`src/rtl/counter_sequencer.sv`:
```
// counter_sequencer: FSM that drives the hex up/down counter datapath
// (load / enable / direction) from the board switches. It loads a start
// value, runs the counter between the lo and hi limits in one of four modes,
// and reports progress on the LEDs. The datapath's current count comes back
// in so the sequencer can see when a limit has been reached.
module counter_sequencer #(
  parameter int NBITS_COUNT = 4,
  parameter int TICK_DIV    = 4
) (
  input  logic                   clk_2,
  input  logic                   reset,
  input  logic                   start,
  input  logic                   stop,
  input  logic [1:0]             mode,
  input  logic [NBITS_COUNT-1:0] lo,
  input  logic [NBITS_COUNT-1:0] hi,
  input  logic [NBITS_COUNT-1:0] count,
  output logic                   cnt_load,
  output logic [NBITS_COUNT-1:0] cnt_data,
  output logic                   cnt_en,
  output logic                   cnt_up,
  output logic                   busy,
  output logic                   done,
  output logic                   err,
  output logic [1:0]             state
);

  // The prescaler is always at least one bit wide, so TICK_DIV == 1 still
  // builds; in that case the prescaler stays at zero and every cycle ticks.
  localparam int PW = (TICK_DIV > 1) ? $clog2(TICK_DIV) : 1;
  localparam logic [PW-1:0] TICK_LAST = PW'(TICK_DIV - 1);

  typedef enum logic [1:0] {
    IDLE = 2'd0,
    LOAD = 2'd1,
    RUN  = 2'd2,
    DONE = 2'd3
  } state_t;

  typedef enum logic [1:0] {
    UP_ONCE   = 2'd0,
    DOWN_ONCE = 2'd1,
    PINGPONG  = 2'd2,
    STEP      = 2'd3
  } mode_t;

  state_t        state_q;
  mode_t         mode_q;
  logic [PW-1:0] presc_q;
  logic          dir_q;
  logic          start_q;
  logic          err_q;

  logic startRise;
  logic timed;
  logic tick;
  logic atLimit;

  // A command is the rising edge of the start switch, seen against the
  // previous cycle's sample.
  assign startRise = start & ~start_q;

  // STEP advances on start edges; every other mode is paced by the prescaler.
  assign timed   = (mode_q != STEP);
  assign tick    = (state_q == RUN) & (timed ? (presc_q == TICK_LAST) : startRise);
  assign atLimit = dir_q ? (count == hi) : (count == lo);

  // Strobes are combinational so that stop suppresses them in the same
  // cycle, and so that an asynchronous reset drops them immediately.
  assign cnt_load = (state_q == LOAD) & ~stop;
  assign cnt_data = (state_q == LOAD) ? ((mode_q == DOWN_ONCE) ? hi : lo) : '0;
  assign cnt_en   = tick & ~atLimit & ~stop;
  assign cnt_up   = dir_q;
  assign busy     = (state_q == LOAD) | (state_q == RUN);
  assign done     = (state_q == DONE);
  assign err      = err_q;
  assign state    = state_q;

  // Sequencer state, latched mode, direction, prescaler, start sample and the
  // sticky error flag. Stop wins over any tick or start edge in LOAD/RUN.
  always_ff @(posedge clk_2 or posedge reset) begin
    if (reset) begin
      state_q <= IDLE;
      mode_q  <= UP_ONCE;
      presc_q <= '0;
      dir_q   <= 1'b1;
      start_q <= 1'b0;
      err_q   <= 1'b0;
    end else begin
      start_q <= start;
      case (state_q)
        IDLE: begin
          if (startRise) begin
            if (lo > hi) begin
              err_q <= 1'b1;
            end else begin
              err_q   <= 1'b0;
              mode_q  <= mode_t'(mode);
              state_q <= LOAD;
            end
          end
        end
        LOAD: begin
          presc_q <= '0;
          dir_q   <= (mode_q != DOWN_ONCE);
          state_q <= stop ? IDLE : RUN;
        end
        RUN: begin
          if (stop) begin
            state_q <= IDLE;
          end else begin
            if (timed) begin
              presc_q <= tick ? '0 : presc_q + 1'b1;
            end
            if (tick && atLimit) begin
              if (mode_q == PINGPONG) begin
                dir_q <= ~dir_q;
              end else begin
                state_q <= DONE;
              end
            end
          end
        end
        DONE: begin
          state_q <= IDLE;
        end
        default: begin
          state_q <= IDLE;
        end
      endcase
    end
  end

endmodule

```
`config.mk`:
```
export PLATFORM = ihp-sg13g2
export DESIGN_NAME = counter_sequencer
export DESIGN_NICKNAME = d
export VERILOG_FILES = /design/src/rtl/counter_sequencer.sv
export SDC_FILE = /design/constraint.sdc
export NUM_CORES = 1
export LEC_CHECK = 0
export BUFFER_PORTS_ARGS = -buffer_cell sg13g2_buf_1
export CAP_MARGIN = 20
export CORE_AREA = 35 35 98 101
export CTS_BUF_LIST = sg13g2_buf_4
export DETAILED_ROUTE_END_ITERATION = 7
export DIE_AREA = 0 0 133 136
export PLACE_DENSITY = 0.66
export SLEW_MARGIN = 20
export SYNTH_ARGS = -nofsm -noshare
export SYNTH_HDL_FRONTEND = slang
export SYNTH_SLANG_ARGS = --single-unit
```
`constraint.sdc`:
```
create_clock -name clk_2 -period 1.84 [get_ports clk_2]
set_input_delay 0.184 -clock clk_2 [delete_from_list [all_inputs] [get_ports clk_2]]
set_output_delay 0.184 -clock clk_2 [all_outputs]
set_load 0.01 [all_outputs]
```
==> impl_metrics.toml <==
[run_status]
run_status = "finished, final reports clean"

[timing]
hold_violations = 0
finalSetupTns_ns = 0
final-max-slew-violation-count = 0
skew_ns = 0.00387
fmax_ghz = 0.765
post-route-min-period_ns = 1.31
tightest_slew_ns = 0.365
slew_headroom_pct = 85.4
setup_viol = 0
rsz0062_at_grt = "false"
fin_crit_sh_pct = 71.0
finalWorstSetupSlack_ns = 0.534
whs_ns = 0.121
drv_fanout = 0

[critical_path]
critPathBufInv = 1
cp_cell_sequence = "nand2_1 -> mux2_1 -> nor3_1 -> nor2b_1 -> buf_1"
end_kind = "output port"
max_stage_delay_ns = 0.26
worstPathRequired_ns = 1.66
critPathArrivalTime_ns = 1.12
crit_path_start_kind = "flop"
critPathMaxFanout = 7
crit_type = "reg -> out"
critPathTopFamily = "simple AND/OR/NAND/NOR gates"
crit_slowest_cell = "dfrbpq_1"

[floorplanning]
core_area_um2 = 3800
nWellTaps = 0
initial_utilization_pct = 35.9
rows = 16
die_w_um = 133
die_h_um = 136
die_area_um2 = 18100
boundaryPins = 30

[detailed_routing]
wirelength_metal2_um = 2300
first_pass_iters = 4
routedWlPerCell_um = 26.7
highest_layer = "Metal4"
drc = 0
routed-wl-metal4_um = 55
first_iter_violations = 28
via_count = 755
wl_metal3_um = 1200
postRouteAntennaNets = 0
vias_per_cell = 5.68
wirelength_um = 3550

[finish]
multiInputGateArea_um2 = 873
drive_gt1_share_pct = 4.51
nets = 152
nFillCells = 256
regArea_um2 = 441
antennaDiodeCount = 0
final_cells = 133
final_cell_mix = "buf_1, nand2_1, inv_1, dfrbpq_1"
area_delta_synth_final_pct = 20.1
final_common_cell = "buf_1"

[synthesis]
synth_ff_type = "dfrbpq_1"
synth-xor-area-share_pct = 4.26
synth_nets = 116
ys_types = 23
ys_seq_elements = 9
yosys.area_share.simple_pct = 30.9
synth_warnings = 1
syn-cell-area_um2 = 1360
synthMuxAreaShare_pct = 13.6
synth.avg_cell_area_um2 = 13.9
yosysSeqAreaShare_pct = 32.3
syn_inst = 98
synth_comb_area_leader = "simple AND/OR/NAND/NOR gates"
synth_compound_area_share_pct = 15.3

[grt]
overflow = 0
antenna_found_initial = 0
grt_pass1_vias = 759
grt_max_degree = 9
grt_pass1_wl_um = 5340
grt_use_total_pct = 2.72

[clocking]
clk_latency_ns = 0.17
ctsResizeCount = 0
cts_tree = "done"
cts-root-buf = "buf_4"
htreeDepth = 1
clock_path_buffers = 2
path_clk_slew_ns = 0.04
cts_buffers = 3
clock_sinks = 9
postCtsSetupRepairBufs = 0
hold_buffers = 0

[place]
place_ws_ns = 0.692
dp_hpwl_um = 3090
gp_congestion = 0.469
post-place-cells = 129
place.port_buffers = 29

[power]
ir_worst_vdd_mv = 3.45
p_per_area_nw_per_um2 = 401
switching_share_pct = 26.7
p_leak_nw = 139
p_sw_mw = 0.176
p_seq_share_pct = 52.9
combinationalPowerShare_pct = 31.0
power_mw = 0.657
clockPowerShare_pct = 16.1
intPower_mw = 0.482

[job]
maxCapViolations = 0

[min_path]
holdCritPathClass = "in -> reg"
-- power by group through the flow --
stage	Sequential, mW	Clock (mW)	Combinational [mW]
3_5_place_dp	0.351	0	0.206
3_3_place_gp	0.350	0	0.201
6_report	0.348	0.106	0.204
4_1_cts	0.349	0.108	0.207
2_1_floorplan	0.343	0	0.151
5_1_grt	0.353	0.117	0.227
-- synthesized netlist by cell type, types with 3 or more instances --
cell      count  share of area (%)
nor2_1        7                3.7
nor2b_1       3                2.0
a21oi_1       5                3.3
nand4_1       4                3.2
nand2b_1      4                2.7
inv_1         8                3.2
mux2_1        8                 11
dfrbpq_1      9                 32
nand2_1      10                5.3
o21ai_1       8                5.3
nor3_1        3                2.0
xor2_1        4                4.3
a21o_1        4                3.7
nand3_1       5                3.3
and2_1        5                3.3
-- state kept, by name, summed over array words and instances, names as in the netlist --
| signal | cells |
|---|---|
| state | 2 |
| start_q | 1 |
| presc_q | 2 |
| err | 1 |
| mode_q | 2 |
| cnt_up | 1 |
-- kinds of logic after synthesis --
family	Yosys count
flops	9
simple gates	46
compound gates	20
mux	10
xor+xnor	4
buf+inv	9
-- stage by stage --
stage,util (%),cell area (um2)
2_1_floorplan,-,1360
3_3_place_gp,41.8,1590
3_5_place_dp,41.8,1590
4_1_cts,43.1,1640
5_1_grt,43.1,1640
6_report,43.1,1640
-- final cells by class --
cell class              count  share of cell area, %
clock buffers               3                   2.66
clock inverters             1                  0.332
inverters                   8                   2.66
multi-input cells          80                   53.3
flip-flops and latches      9                   26.9
repair buffers             32                   14.2
-- metal layers --
metal / GRT usage (%) / up-vias
Metal1: - / 423
Metal2: 8.11 / 317
Metal3: 3.34 / 15
Metal4: 0 / 0
Metal5: 0 / -
-- worst reg2reg max path: stages (launching register included) --
cell	delay [ns]
dfrbpq_1	0.25
mux2_1	0.20
xor2_1	0.11
nor4_2	0.22
nand3_1	0.11
a221oi_1	0.16
-- path summary, 6_finish.rpt --
path                            start  slack (ns)  cells past startpoint    endpoint
max                         mode_q[1]        0.53                      5      cnt_en
min in group asynchronous       reset        0.31                      2    state[1]
max reg2reg                    cnt_up        0.65                      5      cnt_up
min reg2reg                presc_q[1]        0.33                      2  presc_q[1]
max in group asynchronous       reset        1.32                      3   mode_q[1]
min                             start        0.12                      1     start_q
(Power assumes the default switching activity.)
